## src/rtl/rhs_pkg.sv

```systemverilog
// Shared constants for the RHS2116 chip emulator: opcodes, CLEAR word, frame
// length, register count and the "INTAN" ID ROM.
package rhs_pkg;

  localparam int unsigned FrameLen = 32;
  localparam int unsigned NumRegs  = 16;

  localparam logic [1:0] OpConvert = 2'b00;
  localparam logic [1:0] OpClear   = 2'b01;
  localparam logic [1:0] OpWrite   = 2'b10;
  localparam logic [1:0] OpRead    = 2'b11;

  localparam logic [31:0] ClearWord = 32'h6A00_0000;

  localparam logic [7:0] RomAddr0 = 8'd251;
  localparam logic [7:0] RomAddr1 = 8'd252;
  localparam logic [7:0] RomAddr2 = 8'd253;
  localparam logic [7:0] RomAddr3 = 8'd254;
  localparam logic [7:0] RomAddr4 = 8'd255;

  localparam logic [7:0] RomVal0 = 8'h49;  // I
  localparam logic [7:0] RomVal1 = 8'h4E;  // N
  localparam logic [7:0] RomVal2 = 8'h54;  // T
  localparam logic [7:0] RomVal3 = 8'h41;  // A
  localparam logic [7:0] RomVal4 = 8'h4E;  // N

  // ID ROM lookup; unmapped addresses read as zero.
  function automatic logic [7:0] rom_value(input logic [7:0] addr);
    logic [7:0] val;
    val = 8'h00;
    case (addr)
      RomAddr0: val = RomVal0;
      RomAddr1: val = RomVal1;
      RomAddr2: val = RomVal2;
      RomAddr3: val = RomVal3;
      RomAddr4: val = RomVal4;
      default:  val = 8'h00;
    endcase
    return val;
  endfunction

endpackage

```

## src/rtl/rhs_chip_emulator_if.sv

```systemverilog
// SPI pins between an RHS2116 master and the chip emulator.
interface rhs_chip_emulator_if;

  logic SCLK;
  logic MOSI;
  logic CS;
  logic MISO;

  modport master (output SCLK, output MOSI, output CS, input MISO);
  modport slave  (input SCLK, input MOSI, input CS, output MISO);

endinterface

```

## src/rtl/rhs_emu_sync.sv

```systemverilog
// Two-flop synchronizer with rise/fall pulses on the synchronized level.
module rhs_emu_sync #(
  parameter logic ResetVal = 1'b0
) (
  input  logic clk_i,
  input  logic rst_ni,
  input  logic d_i,
  output logic q_o,
  output logic rise_o,
  output logic fall_o
);

  logic s1_q, s2_q, prev_q;

  // Synchronizer chain plus one delayed copy for edge detection.
  always_ff @(posedge clk_i or negedge rst_ni) begin
    if (!rst_ni) begin
      s1_q   <= ResetVal;
      s2_q   <= ResetVal;
      prev_q <= ResetVal;
    end else begin
      s1_q   <= d_i;
      s2_q   <= s1_q;
      prev_q <= s2_q;
    end
  end

  assign q_o    = s2_q;
  assign rise_o = s2_q & ~prev_q;
  assign fall_o = ~s2_q & prev_q;

endmodule

```

## src/rtl/rhs_chip_emulator.sv

```systemverilog
// RHS2116 SPI responder oversampled on clk. Decodes CONVERT/READ/WRITE/CLEAR,
// keeps a 16-entry register file and ID ROM, and returns results two frames
// later on MISO.
// Optional: define RHS_EMU_FRAME_ERR_EN to count bad-length frames.
module rhs_chip_emulator
  import rhs_pkg::*;
(
  input  logic                clk,
  input  logic                rstn,
  rhs_chip_emulator_if.slave  spi,
  output logic                frame_done,
  output logic [31:0]         last_cmd,
  output logic [7:0]          frame_err_cnt
);

  // Synchronizers reset low so a CS already low at reset release cannot fake
  // a falling edge; a frame only starts after CS has been seen high.
  logic sclk_q, sclk_rise, sclk_fall;
  logic cs_q, cs_rise, cs_fall;
  logic mosi_s, mosi_rise, mosi_fall;

  rhs_emu_sync #(.ResetVal(1'b0)) u_sync_sclk (
    .clk_i (clk), .rst_ni (rstn), .d_i (spi.SCLK),
    .q_o (sclk_q), .rise_o (sclk_rise), .fall_o (sclk_fall)
  );
  rhs_emu_sync #(.ResetVal(1'b0)) u_sync_cs (
    .clk_i (clk), .rst_ni (rstn), .d_i (spi.CS),
    .q_o (cs_q), .rise_o (cs_rise), .fall_o (cs_fall)
  );
  rhs_emu_sync #(.ResetVal(1'b0)) u_sync_mosi (
    .clk_i (clk), .rst_ni (rstn), .d_i (spi.MOSI),
    .q_o (mosi_s), .rise_o (mosi_rise), .fall_o (mosi_fall)
  );

  logic unused_sync;
  assign unused_sync = ^{sclk_q, cs_q, mosi_rise, mosi_fall};

  logic        frame_active_q;
  logic [5:0]  bit_cnt_q;
  logic [31:0] rx_q;
  logic [31:0] shift_q;
  logic        miso_q;
  logic [31:0] pend_q, tx_word_q;
  logic [11:0] ramp_q;
  logic [15:0] regs_q [NumRegs];
  logic        frame_done_q;
  logic [31:0] last_cmd_q;

  logic accept, bad_frame;
  assign accept    = frame_active_q && cs_rise && (bit_cnt_q == 6'(FrameLen));
  assign bad_frame = frame_active_q && cs_rise && (bit_cnt_q != 6'(FrameLen));

  // Frame tracking and MOSI capture; bit count saturates so long frames stay bad.
  always_ff @(posedge clk or negedge rstn) begin
    if (!rstn) begin
      frame_active_q <= 1'b0;
      bit_cnt_q      <= '0;
      rx_q           <= '0;
    end else if (cs_fall) begin
      frame_active_q <= 1'b1;
      bit_cnt_q      <= '0;
    end else if (cs_rise) begin
      frame_active_q <= 1'b0;
    end else if (frame_active_q && sclk_rise) begin
      rx_q <= {rx_q[30:0], mosi_s};
      if (bit_cnt_q != 6'h3F) bit_cnt_q <= bit_cnt_q + 6'd1;
    end
  end

  // MISO shifter; zero fill leaves MISO low once bit 0 has gone out.
  always_ff @(posedge clk or negedge rstn) begin
    if (!rstn) begin
      shift_q <= '0;
      miso_q  <= 1'b0;
    end else if (cs_fall) begin
      shift_q <= tx_word_q;
      miso_q  <= tx_word_q[31];
    end else if (!frame_active_q || cs_rise) begin
      miso_q <= 1'b0;
    end else if (sclk_fall) begin
      shift_q <= {shift_q[30:0], 1'b0};
      miso_q  <= shift_q[30];
    end
  end

  assign spi.MISO = miso_q;

  // Command decode of the captured word.
  logic [31:0] result;
  logic        wr_en, ramp_inc, ramp_clr;
  logic [7:0]  reg_addr;
  logic [5:0]  conv_ch;

  always_comb begin
    result   = '0;
    wr_en    = 1'b0;
    ramp_inc = 1'b0;
    ramp_clr = 1'b0;
    reg_addr = rx_q[23:16];
    conv_ch  = rx_q[21:16];
    case (rx_q[31:30])
      OpConvert: begin
        if (conv_ch[5:4] == 2'b00) begin
          result   = {conv_ch[3:0], ramp_q, 6'b0, ramp_q[9:0]};
          ramp_inc = 1'b1;
        end
      end
      OpWrite: begin
        result = {16'hFFFF, rx_q[15:0]};
        wr_en  = (reg_addr[7:4] == 4'h0);
      end
      OpRead: begin
        if (reg_addr[7:4] == 4'h0) result = {16'h0000, regs_q[reg_addr[3:0]]};
        else                       result = {24'h000000, rom_value(reg_addr)};
      end
      OpClear: begin
        ramp_clr = (rx_q == ClearWord);
      end
      default: result = '0;
    endcase
  end

  // Execute on an accepted frame: pipeline advance, register write, ramp.
  always_ff @(posedge clk or negedge rstn) begin
    if (!rstn) begin
      pend_q       <= '0;
      tx_word_q    <= '0;
      ramp_q       <= '0;
      frame_done_q <= 1'b0;
      last_cmd_q   <= '0;
      for (int i = 0; i < NumRegs; i++) regs_q[i] <= '0;
    end else begin
      frame_done_q <= accept;
      if (accept) begin
        tx_word_q  <= pend_q;
        pend_q     <= result;
        last_cmd_q <= rx_q;
        if (wr_en) regs_q[reg_addr[3:0]] <= rx_q[15:0];
        if (ramp_clr)      ramp_q <= '0;
        else if (ramp_inc) ramp_q <= ramp_q + 12'd1;
      end
    end
  end

  assign frame_done = frame_done_q;
  assign last_cmd   = last_cmd_q;

`ifdef RHS_EMU_FRAME_ERR_EN
  logic [7:0] err_cnt_q;

  // Saturating count of discarded bad-length frames.
  always_ff @(posedge clk or negedge rstn) begin
    if (!rstn) begin
      err_cnt_q <= '0;
    end else if (bad_frame && err_cnt_q != 8'hFF) begin
      err_cnt_q <= err_cnt_q + 8'd1;
    end
  end

  assign frame_err_cnt = err_cnt_q;
`else
  logic unused_bad_frame;
  assign unused_bad_frame = bad_frame;
  assign frame_err_cnt    = 8'h00;
`endif

endmodule

```

## src/flat_wrapper.sv

```systemverilog
// flat-port wrapper written by rule: the top's interface ports become plain ports
module rhs_chip_emulator_flat import rhs_pkg::*;
  (clk, rstn, frame_done, last_cmd, frame_err_cnt, spi_SCLK, spi_MOSI, spi_CS, spi_MISO);
  rhs_chip_emulator_if spi_i ();
  input  logic clk;
  input  logic rstn;
  output logic frame_done;
  output logic [31:0] last_cmd;
  output logic [7:0] frame_err_cnt;
  input wire logic [$bits(spi_i.SCLK)-1:0] spi_SCLK;
  input wire logic [$bits(spi_i.MOSI)-1:0] spi_MOSI;
  input wire logic [$bits(spi_i.CS)-1:0] spi_CS;
  output wire logic [$bits(spi_i.MISO)-1:0] spi_MISO;
  assign spi_i.SCLK = spi_SCLK;
  assign spi_i.MOSI = spi_MOSI;
  assign spi_i.CS = spi_CS;
  assign spi_MISO = spi_i.MISO;
  rhs_chip_emulator u_core (.clk(clk), .rstn(rstn), .spi(spi_i), .frame_done(frame_done), .last_cmd(last_cmd), .frame_err_cnt(frame_err_cnt));
endmodule
```

## config.mk

```make
export PLATFORM = ihp-sg13g2
export DESIGN_NAME = rhs_chip_emulator_flat
export DESIGN_NICKNAME = d
export VERILOG_FILES = /design/src/rtl/rhs_pkg.sv /design/src/rtl/rhs_chip_emulator_if.sv /design/src/rtl/rhs_emu_sync.sv /design/src/rtl/rhs_chip_emulator.sv /design/src/flat_wrapper.sv
export SDC_FILE = /design/constraint.sdc
export NUM_CORES = 1
export LEC_CHECK = 0
export BUFFER_PORTS_ARGS = -buffer_cell sg13g2_buf_1
export CORE_MARGIN = 24
export CORE_UTILIZATION = 55
export DETAILED_ROUTE_END_ITERATION = 10
export GPL_TIMING_DRIVEN = 0
export PLACE_DENSITY = 0.86
export SYNTH_ARGS = -nofsm -noshare
export SYNTH_HDL_FRONTEND = slang
export SYNTH_HIERARCHICAL = 1
export SYNTH_SLANG_ARGS = --single-unit
```

## constraint.sdc

```tcl
create_clock -name clk -period 1.5 [get_ports clk]
set_input_delay 0.15 -clock clk [delete_from_list [all_inputs] [get_ports clk]]
set_output_delay 0.15 -clock clk [all_outputs]
set_load 0.02 [all_outputs]
```

==> flow_summary.ini, run 1 <==
[finish]
syn_to_final_growth_pct = 20.2
multi_input_comb_area_mm2 = 0.0132
final_cell_area_mm2 = 0.0451
nets = 1913
diodes = 0
stdcell_count = 1907
seqCellArea_mm2 = 0.0218
n_fill_cell = 2549
drive_gt1_share_pct = 17.1

[power]
power_per_cell_area_mw_per_mm2 = 580
p_switching_w = 0.00401
switching_share_pct = 15.3
comb_power_share_pct = 3.2
p_leak_nw = 1850
seq_power_share_pct = 61.6
intPower_w = 0.0222
vdd_drop_max_mv = 11.5
clockPowerShare_pct = 35.2

[worst_setup_path]
arrival_ns = 1.83
path_class = reg -> reg
startpoint = u_core/bit_cnt_q[1]
cp_max_fo = 8
endpoint_kind = register
required_ns = 1.70
crit_path_start_kind = register
reg2reg_from = u_core/bit_cnt_q[1]

[drt]
wirelength_um = 83900
num_vias = 14700
postRouteAntennaNets = 0
drc_errors = 0
dr.pass1.iters = 5
wl_per_cell_um = 44.0
via_per_inst = 7.73
drt-initial-drc-count = 1334

[timing]
whs_ns = 0.200
min_period_over_period_pct = 108
finalHoldViolCount = 0
rsz0062_at_grt = true
maxClockFrequency_mhz = 616
period_minus_slack_ns = 1.62
setup_viol = 155
fin_ws_ns = -0.125
worstMarginPinSlew_ns = 0.436
maxSlewViolCount = 0
clock-skew-final_ns = 0.0152
slew_headroom_pct = 82.6
drv_fanout = 0

[die]
die_w_um = 309
start_util_pct = 55.9
fp-row-count = 68
boundaryPins = 47
dieHeight_um = 309
core_mm2 = 0.0671
dieArea_mm2 = 0.0956
tap_cells = 0

[synth]
netlist_area_mm2 = 0.0375
syn_area_per_cell_um2 = 24.2
yosys_warnings = 7
syn_inst = 1548

[placed_design]
place_hpwl_um = 54800
dp_cells = 1783
place_area_mm2 = 0.0392
pre_cts_ws_ns = -1.02
port_buffers = 38
gp_congestion = 0.505

[grt]
grt_max_degree = 11
grt_pass1_vias = 14500
grt_overflow_total = 0
antenna_found_initial = 1
grt_pass1_wl_um = 119000
track_usage_pct = 10.9

[clocking]
clk_latency_ns = 0.34
htree_levels = 3
cts.clk_slew.worst_paths_ns = 0.03
cts_root_buf = buf_8
cts.sinks = 444
clockBufferDepth = 3
cts_buffers = 65
cts_tree = built

[run_status]
status = finished with violations
violations = setup timing

[run]
cap_violations = 0

[hold_path]
hold_start = u_core/u_sync_sclk/s1_q
min_path_type = reg -> reg
==> registers in the layout (all words and copies together), names as in the netlist, 6 cells and up <==
register          cells
u_core/bit_cnt_q      6
u_core/ramp_q        12
u_core/shift_q       31
u_core/regs_q       256
u_core/rx_q          32
u_core/tx_word_q     32
u_core/last_cmd      32
u_core/pend_q        32
==> worst max-delay path, stage by stage (launching register included) <==
cell      delay, ns
dfrbpq_2       0.19
nor4_2         0.22
and4_1         0.23
buf_8          0.10
nand3_1        0.09
buf_4          0.12
nor2_2         0.09
buf_8          0.10
buf_16         0.07
buf_16         0.07
mux2_1         0.20
==> final timing paths <==
path | end | slack [ns] | cells past startpoint
max reg2reg | u_core/regs_q[22] | -0.12 | 10
max | u_core/regs_q[22] | -0.12 | 10
min reg2reg | u_core/u_sync_sclk/q_o | 0.20 | 0
min in group asynchronous | u_core/regs_q[90] | 0.38 | 3
min | u_core/u_sync_sclk/q_o | 0.20 | 0
max in group asynchronous | u_core/rx_q[14] | 0.14 | 7
==> stage by stage <==
step | total power, W | TNS [ns] | util, %
4_1_cts | 0.0260 | -8.42 | 66.0
2_1_floorplan | 0.0166 | 0 | -
3_3_place_gp | 0.0173 | -3798.08 | 56.4
3_5_place_dp | 0.0170 | -114.09 | 58.4
6_report | 0.0262 | -8.13 | 67.2
5_1_grt | 0.0266 | -18.84 | 67.2
==> layout by cell type, fill, tap and decap left out, types with 3 or more instances in the layout <==
cell,n
dlygate4sd3_1,3
nor2b_1,14
a221oi_1,11
dfrbpq_2,4
nand2b_2,6
and3_1,4
a21oi_1,55
nand2_1,106
a22oi_1,30
nand2_2,3
nand3_1,9
nor2_2,19
dfrbpq_1,440
o21ai_1,93
buf_4,26
nor2_1,20
nor4_2,9
nor2b_2,4
nand4_1,10
nor4_1,8
mux2_1,339
and4_1,4
xor2_1,4
buf_1,265
inv_1,26
tielo,8
and2_1,39
buf_8,74
buf_2,58
buf_16,116
a21o_1,14
mux4_1,64
nor3_1,7
==> final cells by class <==
cell class / count / area share [%]
plain buffers: 185 / 6.02
inverters: 29 / 0.386
repair buffers: 292 / 9.79
multi-input cells: 883 / 29.3
tie cells: 8 / 0.129
flip-flops and latches: 444 / 48.2
clock buffers: 65 / 6.10
clock inverters: 1 / 0.0241
==> power by group through the flow <==
stage,sequential [W],combinational [W],clock [W]
after global routing,0.0161,0.000893,0.00958
after floorplan,0.0163,0.000332,0
final,0.0161,0.000836,0.00921
after detailed placement,0.0163,0.000755,0
after global placement,0.0167,0.000605,0
after CTS,0.0161,0.000762,0.00909
==> layer usage <==
metal / track usage [%] / share of wire (%) / wire, um
Metal2: 29.1 / 54 / 45300
Metal3: 14.8 / 37 / 31500
Metal5: 0 / 0.22 / 188
Metal4: 1.33 / 8.3 / 6990
==> timing repair <==
| item | CTS | global route |
|---|---|---|
| gates cloned | 0 | 0 |
| hold buffers | 3 | 0 |
| endpoints found under the setup margin | 375 | 366 |
| endpoints found under the hold margin | 3 | 0 |
| setup buffers | 39 | 25 |
| resized for setup | 220 | 75 |
| pin swaps | 22 | 26 |
Power figures use the tool's default switching activity.
==> run 2: changes to the inputs <==
--- a/config.mk
+++ b/config.mk
@@ -6,7 +6,7 @@
 export NUM_CORES = 1
 export LEC_CHECK = 0
 export BUFFER_PORTS_ARGS = -buffer_cell sg13g2_buf_1
-export CORE_MARGIN = 24
+export CORE_MARGIN = 20
 export CORE_UTILIZATION = 55
 export DETAILED_ROUTE_END_ITERATION = 10
 export GPL_TIMING_DRIVEN = 0
==> flow_summary.ini, run 2 (same netlist as run 1, synthesis figures left out) <==
[run_status]
status = finished with violations
violations = setup timing

[finish]
final_common_cell = dfrbpq_1
nets = 1909
final_cell_mix = 438 x dfrbpq_1, 340 x mux2_1, 258 x buf_1
drive_gt1_share_pct = 17.3
diodes = 0
largest-register = u_core/regs_q
syn_to_final_growth_pct = 20.9
fin_util_pct = 67.7
n_fill_cell = 2501
largest_reg_flops = 256

[die]
die_w_um = 301
tap_cells = 0
core_mm2 = 0.0670
start_util_pct = 56.0
dieArea_mm2 = 0.0907
dieHeight_um = 301
fp-row-count = 68
boundaryPins = 47

[worst_setup_path]
endpoint_kind = register
path_class = reg -> reg
crit_path_start_kind = register
arrival_ns = 1.87
cp_max_fo = 8
required_ns = 1.71

[placed_design]
gp_congestion = 0.526
port_buffers = 38
place_hpwl_um = 54100

[clocking]
htree_levels = 3
cts_root_buf = buf_8
cts.clk_slew.worst_paths_ns = 0.03
cts_tree = built
cts_buffers = 65
clockBufferDepth = 3
cts.sinks = 444
clk_latency_ns = 0.36

[timing]
rsz0062_at_grt = true
clock-skew-final_ns = 0.0203
period_minus_slack_ns = 1.65
worstMarginPinSlew_ns = 0.396
min_period_over_period_pct = 110
maxSlewViolCount = 0
finalHoldViolCount = 0
slew_headroom_pct = 84.2
setup_viol = 244
drv_fanout = 0
fin_ws_ns = -0.153
maxClockFrequency_mhz = 605
whs_ns = 0.196

[grt]
grt_max_degree = 11
metal2_usage_pct = 29.5
grt_pass1_vias = 14400
grt_use_metal4_pct = 1.45
top_usage_layer = Metal2
grt_pass1_wl_um = 116000
track_usage_pct = 11.2
metal3_usage_pct = 15.5
grt_overflow_total = 0
antenna_found_initial = 0

[drt]
postRouteAntennaNets = 0
drt-initial-drc-count = 1148
via_per_inst = 7.73
wirelength_um = 84300
dr.pass1.iters = 5
drc_errors = 0
num_vias = 14700
wl_per_cell_um = 44.3

[power]
p_total_w = 0.0262
power_per_cell_area_mw_per_mm2 = 578
vdd_drop_max_mv = 8.67
p_leak_nw = 1840

[run]
cap_violations = 0

[hold_path]
min_path_type = reg -> reg
-- run 2: power breakdown --
| part | total [W] | switching (W) | internal (W) |
|---|---|---|---|
| clock network | 0.00927 | 0.00344 | 0.00583 |
| logic | 0.000816 | 0.000610 | 0.000206 |
| registers | 0.0161 | 0.0000172 | 0.0161 |
| total | 0.0262 | 0.00407 | 0.0222 |
-- run 2: per-stage QoR --
| stage | setup TNS [ns] | cells | setup WS [ns] | instance area, um2 |
|---|---|---|---|---|
| after floorplan | 0 | 1555 | 0.143 | 37600 |
| after global placement | -3796.63 | 1593 | -8.67 | 37800 |
| after detailed placement | -115.45 | 1781 | -0.993 | 39200 |
| after CTS | -7.60 | 1886 | -0.0855 | 44100 |
| after global routing | -26.61 | 1903 | -0.200 | 45400 |
| final | -16.68 | 1903 | -0.153 | 45400 |
-- run 2: worst paths after layout --
check,slack (ns),to,cells after the start,from
min in group asynchronous,0.48,u_core/regs_q[82],3,rstn
worst max-delay path,-0.15,u_core/regs_q[120],10,u_core/bit_cnt_q[0]
worst min-delay path,0.20,u_core/u_sync_mosi/q_o,0,u_core/u_sync_mosi/s1_q
worst min register to register,0.20,u_core/u_sync_mosi/q_o,0,u_core/u_sync_mosi/s1_q
max in group asynchronous,0.13,u_core/regs_q[52],6,rstn
worst max register to register,-0.15,u_core/regs_q[120],10,u_core/bit_cnt_q[0]
-- run 2: area by class of cell --
type	count	area, um2	area share [%]
timing repair buffer	289	4640	10.2
multi-input combinational	883	13200	29.2
tie	8	58.1	0.128
buffer	184	2740	6.04
sequential	444	21800	48.0
clock inverter	1	10.9	0.0240
inverter	29	174	0.384
clock buffer	65	2750	6.07
-- run 2: worst max-delay path: stages, from the launching register on --
cell      delay (ns)
dfrbpq_2        0.19
nor4_2          0.22
and4_1          0.27
buf_8           0.11
nand3_1         0.09
buf_4           0.13
nor2_2          0.07
buf_8           0.10
buf_16          0.07
buf_16          0.07
mux2_1          0.20
-- run 2: what timing repair did --
action / CTS / global route
setup buffers: 38 / 24
hold buffers: 3 / 0
resized for setup: 204 / 111
endpoints found under the setup margin: 376 / 346
endpoints found under the hold margin: 3 / 0
pin swaps: 30 / 23
gates cloned: 0 / 0
-- run 2: routing by layer --
| layer | vias up | wire (um) | share of wire, % |
|---|---|---|---|
| Metal1 | 6629 | - | - |
| Metal5 | - | 55 | 0.065 |
| Metal2 | 7220 | 44700 | 53 |
| Metal3 | 847 | 31600 | 37 |
| Metal4 | 14 | 7950 | 9.4 |
